This run uses the IHP SG13G2 PDK with a modified .lib file. The gates' delay, capacitance and power values were changed, so the results differ from those of the original IHP SG13G2. The other PDK files (.lef, .gds, wire RC) are unchanged.

<file path="config.mk">
export PLATFORM = ihp-sg13g2
export DESIGN_NAME = full_adder
export DESIGN_NICKNAME = d
export VERILOG_FILES = /design/src/rtl/fa_pkg.sv /design/src/rtl/full_adder_half_adder.sv /design/src/rtl/full_adder.sv
export SDC_FILE = /design/constraint.sdc
export NUM_CORES = 1
export LEC_CHECK = 0
export BUFFER_PORTS_ARGS = -buffer_cell sg13g2_buf_2
export CORE_AREA = 18 18 81 84
export CTS_CLUSTER_DIAMETER = 100
export DETAILED_ROUTE_END_ITERATION = 8
export DIE_AREA = 0 0 99 102
export LIB_FILES = /design/modified/sg13g2_stdcell_typ_1p20V_25C.lib
export PLACE_DENSITY = 0.51
export SYNTH_ARGS = -nofsm -noshare
export SYNTH_HDL_FRONTEND = slang
export SYNTH_SLANG_ARGS = --single-unit
</file>
<file path="constraint.sdc">
create_clock -name clk -period 1.9 [get_ports clk]
set_input_delay 0.095 -clock clk [delete_from_list [all_inputs] [get_ports clk]]
set_output_delay 0.095 -clock clk [all_outputs]
set_load 0.1 [all_outputs]
</file>
<file path="src/rtl/fa_pkg.sv">
// -----------------------------------------------------------------------------
// fa_pkg
// Shared constants for the full_adder leaf cell.
//   CNT_W_DEFAULT : default width of the carry-event counter
//   CNT_MAX       : saturation value of a counter at the default width
// -----------------------------------------------------------------------------
package fa_pkg;

    localparam int CNT_W_DEFAULT = 8;
    localparam logic [CNT_W_DEFAULT-1:0] CNT_MAX = {CNT_W_DEFAULT{1'b1}};

endpackage : fa_pkg

</file>
<file path="src/rtl/full_adder_half_adder.sv">
// -----------------------------------------------------------------------------
// half_adder
// Purely combinational 1-bit half adder, building block of full_adder.
// Ports:
//   x, y : input  bits to add
//   s    : output sum   (x ^ y)
//   c    : output carry (x & y)
// -----------------------------------------------------------------------------
module half_adder (
    input  logic x,
    input  logic y,
    output logic s,
    output logic c
);

    assign s = x ^ y;
    assign c = x & y;

endmodule : half_adder

</file>
<file path="src/rtl/full_adder.sv">
// -----------------------------------------------------------------------------
// full_adder
// 1-bit full adder leaf cell with a zero-latency combinational result and an
// optional registered copy (valid flag plus saturating carry-event counter)
// for pipelined datapaths and debug.
// Ports:
//   clk       : input  rising-edge clock, registered path only
//   rst       : input  synchronous active-high reset
//   a, b      : input  addend bits
//   cin       : input  carry in
//   in_valid  : input  qualifies a/b/cin for the registered path
//   sum       : output combinational sum
//   carry     : output combinational carry out
//   sum_q     : output registered sum
//   carry_q   : output registered carry
//   out_valid : output sum_q/carry_q hold valid data
//   carry_cnt : output number of valid cycles with carry=1, saturating
// -----------------------------------------------------------------------------
module full_adder
    import fa_pkg::*;
#(
    parameter int CNT_W = CNT_W_DEFAULT
) (
    input  logic             clk,
    input  logic             rst,
    input  logic             a,
    input  logic             b,
    input  logic             cin,
    input  logic             in_valid,
    output logic             sum,
    output logic             carry,
    output logic             sum_q,
    output logic             carry_q,
    output logic             out_valid,
    output logic [CNT_W-1:0] carry_cnt
);

    localparam logic [CNT_W-1:0] CNT_SAT = {CNT_W{1'b1}};

    logic ha0_s;
    logic ha0_c;
    logic ha1_c;

    // The combinational path never touches clk/rst/in_valid, so it stays
    // correct even when the registered side is left unclocked.
    half_adder ha0 (
        .x (a),
        .y (b),
        .s (ha0_s),
        .c (ha0_c)
    );

    half_adder ha1 (
        .x (ha0_s),
        .y (cin),
        .s (sum),
        .c (ha1_c)
    );

    assign carry = ha0_c | ha1_c;

    always_ff @(posedge clk) begin
        if (rst) begin
            sum_q     <= 1'b0;
            carry_q   <= 1'b0;
            out_valid <= 1'b0;
            carry_cnt <= '0;
        end else begin
            out_valid <= in_valid;
            if (in_valid) begin
                sum_q   <= sum;
                carry_q <= carry;
                // Saturate rather than wrap so a long run never reads as few events.
                if (carry && (carry_cnt != CNT_SAT)) begin
                    carry_cnt <= carry_cnt + CNT_W'(1);
                end
            end
        end
    end

endmodule : full_adder

</file>
<file path="ihp-sg13g2_excerpts/config.mk">
# Some lines of ihp-sg13g2/config.mk
# A value set with ?= is a default, which the design's own settings replace.
export DONT_USE_CELLS += \
sg13g2_lgcp_1 \
sg13g2_sighold \
sg13g2_slgcp_1 \
sg13g2_dfrbp_2
export IO_PLACER_V ?= Metal2
export IO_PLACER_H ?= Metal3
export MIN_ROUTING_LAYER    ?= Metal2
export MAX_ROUTING_LAYER    ?= Metal5
</file>
<file path="ihp-sg13g2_excerpts/tech.lef">
# Some lines of ihp-sg13g2/lef/sg13g2_tech.lef
LAYER Metal2
  TYPE ROUTING ;
  DIRECTION VERTICAL ;
  PITCH 0.48 ;
  WIDTH 0.20 ;
END Metal2
LAYER Metal3
  TYPE ROUTING ;
  DIRECTION HORIZONTAL ;
  PITCH 0.42 ;
  WIDTH 0.20 ;
END Metal3
LAYER Metal4
  TYPE ROUTING ;
  DIRECTION VERTICAL ;
  PITCH 0.48 ;
  WIDTH 0.20 ;
END Metal4
LAYER Metal5
  TYPE ROUTING ;
  DIRECTION HORIZONTAL ;
  PITCH 0.42 ;
  WIDTH 0.20 ;
END Metal5
# Some lines of ihp-sg13g2/lef/sg13g2_stdcell.lef
SITE CoreSite
  CLASS CORE ;
  SIZE 0.48 BY 3.78 ;
END CoreSite
</file>
<file path="ihp-sg13g2_excerpts/setRC.tcl">
# Some lines of ihp-sg13g2/setRC.tcl
# Resistance in kohm and capacitance in pF, per um of wire. Final timing uses extracted values instead.
set_layer_rc -layer Metal2 -resistance 2.53519E-03 -capacitance 1.69121E-04
set_layer_rc -layer Metal3 -resistance 1.54329E-03 -capacitance 1.82832E-04
set_layer_rc -layer Metal4 -resistance 6.31424E-04 -capacitance 1.66454E-04
set_layer_rc -layer Metal5 -resistance 6.84051E-04 -capacitance 8.57431E-05
set_wire_rc -signal -resistance 2.07259E-03 -capacitance 1.73072E-04
set_wire_rc -clock -resistance 2.48603E-03 -capacitance 1.44812E-04
</file>
<file path="ihp-sg13g2_excerpts/modified/cells.lib">
/* modified .lib: these are not the original PDK's values */
/* An excerpt, not the whole library; the values are the modified ones that the flow read. Cells:
   for some kinds of gate, the type with the most instances after synthesis. Some cells of the worst
   setup path after synthesis are included. Delay tables are given for some arcs of that path, cut
   to the rows and columns near its slews and loads. Of an arc's conditions, only those that set its
   delay on the path are kept. The other tables are samples, cut to their first index points. Other
   cells, attributes and tables are omitted. */
/* /design/modified/sg13g2_stdcell_typ_1p20V_25C.lib (modified) */
library (sg13g2_stdcell_typ_1p20V_25C) {
  delay_model : table_lookup;
  capacitive_load_unit (1,pf);
  leakage_power_unit : "1pW";
  time_unit : "1ns";
  voltage_unit : "1V";
  input_threshold_pct_fall : 50;
  input_threshold_pct_rise : 50;
  nom_voltage : 1.2;
  output_threshold_pct_fall : 50;
  output_threshold_pct_rise : 50;
  slew_lower_threshold_pct_fall : 20;
  slew_lower_threshold_pct_rise : 20;
  slew_upper_threshold_pct_fall : 80;
  slew_upper_threshold_pct_rise : 80;
  power_lut_template (POWER_7x7ds1) {
    variable_1 : input_transition_time;
    variable_2 : total_output_net_capacitance;
  }
  lu_table_template (TIMING_DELAY_7x7ds1) {
    variable_1 : input_net_transition;
    variable_2 : total_output_net_capacitance;
  }
  power_lut_template (passive_POWER_7x1ds1) {
    variable_1 : input_transition_time;
  }
  cell (sg13g2_a21oi_1) {
    area : 9.072;
    cell_leakage_power : 85.8578;
    pin (Y) {
      direction : "output";
      function : "!((A1*A2)+B1)";
      timing () {
        related_pin : "A1";
        timing_sense : negative_unate;
        timing_type : combinational;
        cell_rise (TIMING_DELAY_7x7ds1) {
          index_1 ("0.0186, 0.0966, 0.174");
          index_2 ("0.001, 0.0234");
          values ( \
            "0.0525394, 0.200147", \
            "0.0813655, 0.236501", \
            "0.097145, 0.267066" \
          );
        }
      }
      internal_power () {
        related_pin : "B1";
        rise_power (POWER_7x7ds1) {
          index_1 ("0.0186, 0.0966, 0.174");
          index_2 ("0.001, 0.0234");
          values ( \
            "0.0029985, 0.00359676", \
            "0.00291902, 0.00326401", \
            "0.00312493, 0.00316166" \
          );
        }
      }
    }
    pin (A1) {
      direction : "input";
      capacitance : 0.00250155;
    }
    pin (A2) {
      direction : "input";
      capacitance : 0.00253108;
    }
    pin (B1) {
      direction : "input";
      capacitance : 0.00238898;
    }
  }
  cell (sg13g2_and3_1) {
    area : 12.7008;
    cell_leakage_power : 195.06;
    pin (X) {
      direction : "output";
      function : "(A*B*C)";
      timing () {
        related_pin : "A";
        timing_sense : positive_unate;
        timing_type : combinational;
        cell_rise (TIMING_DELAY_7x7ds1) {
          index_1 ("0.0186, 0.0966, 0.174");
          index_2 ("0.001, 0.0234, 0.039");
          values ( \
            "0.123164, 0.226746, 0.286975", \
            "0.166729, 0.271011, 0.331635", \
            "0.198443, 0.304828, 0.365482" \
          );
        }
      }
    }
    pin (A) {
      direction : "input";
      capacitance : 0.00228215;
    }
    pin (B) {
      direction : "input";
      capacitance : 0.00226297;
    }
    pin (C) {
      direction : "input";
      capacitance : 0.00227023;
    }
  }
  cell (sg13g2_buf_1) {
    area : 7.2576;
    cell_leakage_power : 115.833;
    pin (X) {
      direction : "output";
      function : "A";
      timing () {
        related_pin : "A";
        timing_sense : positive_unate;
        timing_type : combinational;
        cell_rise (TIMING_DELAY_7x7ds1) {
          index_1 ("0.0186, 0.0966");
          index_2 ("0.001, 0.0234");
          values ( \
            "0.0521859, 0.121081", \
            "0.087123, 0.156689" \
          );
        }
      }
    }
    pin (A) {
      direction : "input";
      capacitance : 0.00226339;
    }
  }
  cell (sg13g2_dfrbpq_1) {
    area : 48.9888;
    cell_leakage_power : 469.675;
    pin (Q) {
      direction : "output";
      function : "IQ";
      timing () {
        related_pin : "CLK";
        timing_sense : non_unate;
        timing_type : rising_edge;
        cell_rise (TIMING_DELAY_7x7ds1) {
          index_1 ("0.0186, 0.0966, 0.174");
          index_2 ("0.108, 0.18, 0.3");
          values ( \
            "0.460847, 0.662016, 0.997143", \
            "0.49921, 0.700507, 1.03629", \
            "0.524954, 0.726171, 1.06336" \
          );
        }
      }
    }
    pin (CLK) {
      direction : "input";
      capacitance : 0.00199417;
      internal_power () {
        rise_power (passive_POWER_7x1ds1) {
          index_1 ("0.0186, 0.0966, 0.174");
          values ( \
            "0.0148027, 0.0142851, 0.0143204" \
          );
        }
      }
    }
    pin (D) {
      direction : "input";
      capacitance : 0.00102213;
    }
    pin (RESET_B) {
      direction : "input";
      capacitance : 0.0036624;
    }
    ff (IQ,IQN) {
      clear : "RESET_B'";
      clocked_on : "CLK";
      next_state : "D";
    }
  }
  cell (sg13g2_inv_1) {
    area : 5.4432;
    cell_leakage_power : 95.7649;
    pin (Y) {
      direction : "output";
      function : "!(A)";
      timing () {
        related_pin : "A";
        timing_sense : negative_unate;
        timing_type : combinational;
        cell_rise (TIMING_DELAY_7x7ds1) {
          index_1 ("0.0186, 0.0966, 0.174");
          index_2 ("0.001, 0.0234");
          values ( \
            "0.0217986, 0.0899907", \
            "0.0422234, 0.135022", \
            "0.0524269, 0.170692" \
          );
        }
      }
    }
    pin (A) {
      direction : "input";
      capacitance : 0.00240866;
    }
  }
  cell (sg13g2_mux2_1) {
    area : 18.144;
    cell_leakage_power : 376.899;
    pin (X) {
      direction : "output";
      function : "(!S*A0)+(S*A1)";
      timing () {
        related_pin : "S";
        timing_sense : negative_unate;
        timing_type : combinational;
        when : "(A0 * !A1)";
        cell_fall (TIMING_DELAY_7x7ds1) {
          index_1 ("0.0186, 0.0966, 0.174");
          index_2 ("0.001, 0.0234");
          values ( \
            "0.198208, 0.292698", \
            "0.245949, 0.340336", \
            "0.27637, 0.370589" \
          );
        }
      }
    }
    pin (A0) {
      direction : "input";
      capacitance : 0.00228005;
    }
    pin (A1) {
      direction : "input";
      capacitance : 0.00236538;
    }
    pin (S) {
      direction : "input";
      capacitance : 0.00414125;
    }
  }
  cell (sg13g2_nand2_1) {
    area : 7.2576;
    cell_leakage_power : 68.2463;
    pin (Y) {
      direction : "output";
      function : "!(A*B)";
    }
    pin (A) {
      direction : "input";
      capacitance : 0.00288593;
    }
    pin (B) {
      direction : "input";
      capacitance : 0.00297812;
    }
  }
  cell (sg13g2_nand4_1) {
    area : 10.8864;
    pin (Y) {
      direction : "output";
      function : "!(A*B*C*D)";
      timing () {
        related_pin : "D";
        timing_sense : negative_unate;
        timing_type : combinational;
        cell_fall (TIMING_DELAY_7x7ds1) {
          index_1 ("0.3294, 0.6408");
          index_2 ("0.001, 0.0234");
          values ( \
            "0.216536, 0.502701", \
            "0.26644, 0.599775" \
          );
        }
      }
    }
    pin (A) {
      direction : "input";
      capacitance : 0.00287103;
    }
    pin (B) {
      direction : "input";
      capacitance : 0.00301034;
    }
    pin (C) {
      direction : "input";
      capacitance : 0.00302907;
    }
    pin (D) {
      direction : "input";
      capacitance : 0.00299934;
    }
  }
  cell (sg13g2_nor2_1) {
    area : 7.2576;
    cell_leakage_power : 68.8265;
    pin (Y) {
      direction : "output";
      function : "!(A+B)";
      internal_power () {
        related_pin : "B";
        rise_power (POWER_7x7ds1) {
          index_1 ("0.0186, 0.0966");
          index_2 ("0.001, 0.0234, 0.039");
          values ( \
            "0.00300584, 0.00356805, 0.00357143", \
            "0.00289359, 0.00322721, 0.00327501" \
          );
        }
      }
    }
    pin (A) {
      direction : "input";
      capacitance : 0.0026758;
    }
    pin (B) {
      direction : "input";
      capacitance : 0.00256877;
    }
  }
  cell (sg13g2_nor2b_2) {
    area : 12.7008;
    pin (Y) {
      direction : "output";
      function : "!(A+!B_N)";
      timing () {
        related_pin : "B_N";
        timing_sense : positive_unate;
        timing_type : combinational;
        cell_rise (TIMING_DELAY_7x7ds1) {
          index_1 ("0.174, 0.3294");
          index_2 ("0.001, 0.0468");
          values ( \
            "0.187216, 0.367179", \
            "0.236143, 0.418217" \
          );
        }
      }
    }
    pin (A) {
      direction : "input";
      capacitance : 0.00499105;
    }
    pin (B_N) {
      direction : "input";
      capacitance : 0.00235881;
    }
  }
  cell (sg13g2_nor4_2) {
    area : 21.7728;
    pin (Y) {
      direction : "output";
      function : "!(A+B+C+D)";
      timing () {
        related_pin : "D";
        timing_sense : negative_unate;
        timing_type : combinational;
        cell_rise (TIMING_DELAY_7x7ds1) {
          index_1 ("0.0966, 0.174, 0.3294");
          index_2 ("0.001, 0.0468");
          values ( \
            "0.114229, 0.482501", \
            "0.137821, 0.518544", \
            "0.17082, 0.594515" \
          );
        }
      }
    }
    pin (A) {
      direction : "input";
      capacitance : 0.00506781;
    }
    pin (B) {
      direction : "input";
      capacitance : 0.0050311;
    }
    pin (C) {
      direction : "input";
      capacitance : 0.00499141;
    }
    pin (D) {
      direction : "input";
      capacitance : 0.00486989;
    }
  }
  cell (sg13g2_tiehi) {
    area : 7.2576;
    cell_leakage_power : 73.7439;
    pin (L_HI) {
      direction : "output";
      function : "1";
    }
  }
  cell (sg13g2_xnor2_1) {
    area : 14.5152;
    cell_leakage_power : 181.133;
    pin (Y) {
      direction : "output";
      function : "!(A^B)";
      timing () {
        related_pin : "A";
        timing_sense : non_unate;
        timing_type : combinational;
        cell_rise (TIMING_DELAY_7x7ds1) {
          index_1 ("0.0186, 0.0966");
          index_2 ("0.001, 0.0234");
          values ( \
            "0.0495005, 0.169638", \
            "0.0745634, 0.198911" \
          );
        }
      }
    }
    pin (A) {
      direction : "input";
      capacitance : 0.00573423;
    }
    pin (B) {
      direction : "input";
      capacitance : 0.00519008;
    }
  }
}
</file>
# results with the modified .lib
======== After elaboration in Yosys (flattened, before gate mapping) ========
Cells that the tools add are included.
storage, ports and cells
  register bits after elaboration ......... 11
  input bits .............................. 6
  output and inout port bits .............. 13
  logic and storage cells ................. 13
cells by class
  $add $sub $neg .......................... 1
  eq/ne operators ......................... 1
  bitwise operators ....................... 5
  reductions and logical operators ........ 2
operators by type and width
  kind                   count
  $add A8 B1 Y8 const B  1
  $ne A8 B8 Y1 const B   1
  $and A1 B1 Y1          2
  $reduce_and A2 Y1      1
  $xor A1 B1 Y1          2
  $logic_and A1 B1 Y1    1
  $or A1 B1 Y1           1

======== Depth between registers and ports, before layout ========
  depth in word-level cells ............... 5
  gate-level depth with buffers ........... 4
  mapped depth without buffers ............ 4

======== By module ========
A second synthesis with hierarchy kept.
unflattened totals
  cell total of the unflattened synthesis .. 61
  area, all modules ....................... 1005.2 um^2
by module, submodules not included
  module      instances  cells an instance  area each (um^2)  seq. area each (um^2)
  full_adder  1          57                 958.0             538.9
  half_adder  2          2                  23.6              0.0

======== Least setup slack after synthesis ========
OpenSTA, ideal clock, no wires.
  path type ............................... register to register
  from .................................... register carry_cnt[3]
  to ...................................... register carry_cnt[4]
  library setup time ...................... 0.128 ns
  data arrival time ....................... 1.521 ns
  data required time ...................... 1.772 ns
  slack ................................... 0.251 ns
  cell stages (with the launch flop) ...... 5
  buffers on the path ..................... 0
  clock period less this slack ............ 1.649 ns
  cells stage by stage .................... dfrbpq_1 > nand4_1 > nor4_2 > nor2b_2 > mux2_1
on the way
  longest elaborated chain between the ends .. 3
  elaborated cells between the ends (all ways) .. 4
  classes of those cells .................. add/sub (1); eq/ne (1); reduce/logical (2)
RTL lines
  what                                                                   RTL line          RTL
  start: declaration                                                     full_adder.sv:35  output logic [CNT_W-1:0] carry_cnt
  start signal: assignment                                               full_adder.sv:75  carry_cnt <= carry_cnt + CNT_W'(1);
  parallel branches: the longest is 3 deep, another holds $add A8 B1 Y8  n/a
Several ways; the timed one is not identified.
A chain may end at the register's enable or synchronous reset.

======== Worst setup path in the final report ========
  from .................................... register carry_cnt[0]
  to ...................................... register carry_cnt[4]
The elaborated chain is that of the path after synthesis.

======== The excerpt's cells in the synthesized netlist ========
cells by type
  cell             count  area of all instances (um^2)
  dfrbpq_1         11     538.9
  a21oi_1          9      81.6
  nor2_1           7      50.8
  and3_1           4      50.8
  xnor2_1          2      29.0
  nand2_1          2      14.5
  inv_1            2      10.9
  nor4_2           1      21.8
  mux2_1           1      18.1
  nor2b_2          1      12.7
  nand4_1          1      10.9
  buf_1            1      7.3
  tiehi            1      7.3
  other types (8)  16     165.1
  all cells        59     1019.7

======== Cell delays on the worst setup path before layout ========
OpenSTA, ideal clock, no wires.
start of the path
  path type ............................... register to register
  clock arrival at the launching flip-flop .. 0.0000 ns
arcs
  cell      arc       transitions   input slew (ns)  fanout  load (pF)  arc delay (ns)
  dfrbpq_1  CLK to Q  rise to rise  0.0000           4       0.1085     0.4531
  nand4_1   D to Y    rise to fall  0.4487           2       0.0069     0.3160
  nor4_2    D to Y    fall to rise  0.2519           6       0.0151     0.2784
  nor2b_2   B_N to Y  rise to rise  0.2784           2       0.0068     0.2432
  mux2_1    S to X    rise to fall  0.0711           1       0.0010     0.2304
at the end point
  data arrival time ....................... 1.5211 ns
  data required time ...................... 1.7717 ns
  slack ................................... 0.2506 ns

# results with the modified .lib
==> metrics <==
Post-CTS Setup Bufs=0; area of the multi-input gates=455 µm²; final setup vio count=0; CTS tree=built; commonest cells in the netlist=11 x dfrbpq_1, 9 x a21oi_1, 7 x nor2_1, 6 x nor3_1, 4 x and3_1; global route total overflow=0; total CTS buffers=3; clock skew=0.196 ps; PD cells=roughly 450 nW/µm²; synthesized area=1020 µm²; vias post-DR=465; hpwl dp=1490 µm; clock latency on the worst-skew pair=~170 ps; Root Buffer=buf_2; DRT antenna net count=0; vias in the first global route=about 520; Final Cycle Share=0.717; Fmax=734 MHz; dominant cell by count in the synthesized netlist=dfrbpq_1; Area growth, synth to finish=26.5%; YS warnings=1; IO buf count=18; final instance area=1290 µm²; largest net degree at the start of global routing=9; drt wl/cell=about 20 µm; initial antenna violation count=0; setup tns final=0 ps; max-fanout violation count=0; HP Class=input port to register; effective utilization at floorplan=0.254; #FFs+latches synth=11; post-place instance area=1260 µm²; Post-CTS Hold Fix Bufs=0; Crit Path Max Fanout=6; FF/Latch Area=539 µm²; Slew Limit Fails=0; all-layer global routing usage=0.0290; Clock Pin Slew Worst Setup and Hold Paths=approximately 60 ps; first-pass GRT wire length=3100 µm; deepest clock path buffer count=2; Top FF cell, synth=dfrbpq_1; Site Rows=17; die width=roughly 99 µm; CP Data Required Time=a little under 2000 ps; drt first pass iters=4; Max VDD drop=2.02 mV; core area=4010 µm²; Nets=between 90 and 100; share of cells above drive strength 1=0.275; vias per inst=5.11; DRT iter0 DRCs=49; sequential share of the synthesized area=0.528; RSZ-0062 raised after global routing=no; clk sinks=11; Setup CP Type=register to register; Final GP Congestion=0.471; cts repair resizes=0; Yosys top cell area share=0.528; Worst setup SP type=register; Slew HR=0.874; Synth area leader=dfrbpq_1; Layout fillers=271; # IOs=19; cells after synthesis=slightly below 60; ranking of synthesized cells by area=dfrbpq_1 53%, a21oi_1 8.0%, nor3_1 5.3%; syn_area_per_cell=17.3 µm²; ANT cells=0; crit end category=register; worst slew pin tran=315 ps; static leakage power=217 nW; Tmin final=1360 ps; count of final hold-check violations=0; Crit path arrival time=1420 ps; MaxCap Viol Count=0; tap cells=0; Yosys cell types=21; CTS HTree Levels=1; outcome=complete, no violations; WL final=around 1800 µm; remaining routing DRC violations=0; die area=10100 µm²; Die Span Y=~100 µm
[kinds of logic (layout without fill, tap and decap cells)]
logic type / Yosys count / in the layout / synth area share
buffers and inverters: 3 / 25 / 0.0178
AND/OR/NAND/NOR: 32 / 32 / 0.320
multiplexers: 1 / 1 / 0.0178
other: 1 / 11 / 0.00712
flip-flops: 11 / 11 / 0.528
AO/OA/AOI/OAI: 9 / 9 / 0.0801
XOR/XNOR: 2 / 2 / 0.0285
[layout make-up]
type                    instances  area share
clock buffers                   4      0.0267
inverters                       2     0.00844
multi-input cells              44       0.353
flip-flops and latches         11       0.418
tie cells                      11      0.0619
repair buffers                 19       0.132
[worst paths after layout]
check	from	end	slack [ps]	depth (start not counted)
setup / recovery	carry_cnt[0]$_SDFFE_PP0P_	carry_cnt[4]$_SDFFE_PP0P_	540	4
hold / removal	rst	carry_cnt[7]$_SDFFE_PP0P_	70	2
setup reg to reg	carry_cnt[0]$_SDFFE_PP0P_	carry_cnt[4]$_SDFFE_PP0P_	540	4
hold reg to reg	carry_cnt[2]$_SDFFE_PP0P_	carry_cnt[2]$_SDFFE_PP0P_	340	2
[per-stage QoR]
stage	power, mW	util	instances	setup slack, ps	hold WS, ps
after detailed placement	0.506	0.313	87	525	256
after global routing	0.595	0.322	91	383	62.5
after CTS	0.579	0.322	91	512	68.6
after global placement	0.506	0.313	87	552	258
final	0.576	0.322	91	538	72.1
after floorplan	0.490	-	69	251	224
[flip-flops by register name (all words and copies together) (netlist names)]
signal and cells:
sum_q 1, carry_cnt 8, carry_q 1, out_valid 1
[worst max-delay path, stage by stage, from the launching register on]
cell and delay (ps):
dfrbpq_1 240, nand4_1 200, nor4_2 310, nor2b_2 260, mux2_1 240
[cell usage in the layout, fill, tap and decap left out, drive strengths merged]
cell type / count
a21oi: 9
and2: 3
and3: 4
and4: 2
buf: 23
dfrbpq: 11
inv: 2
mux2: 1
nand2: 2
nand2b: 1
nand3: 1
nand4: 1
nor2: 7
nor2b: 3
nor3: 7
nor4: 1
tiehi: 11
xnor2: 2
[report_power, final]
part           internal, mW  switching (mW)
logic                0.0158          0.0538
registers             0.426         0.00243
clock network        0.0335          0.0442
total                 0.475           0.100
[metal layers]
metal   global-route usage  wire length (µm)
Metal5                   0                 0
Metal4                   0                33
Metal3              0.0438               765
Metal2              0.0752              1040
Power figures use the tool's default switching activity.
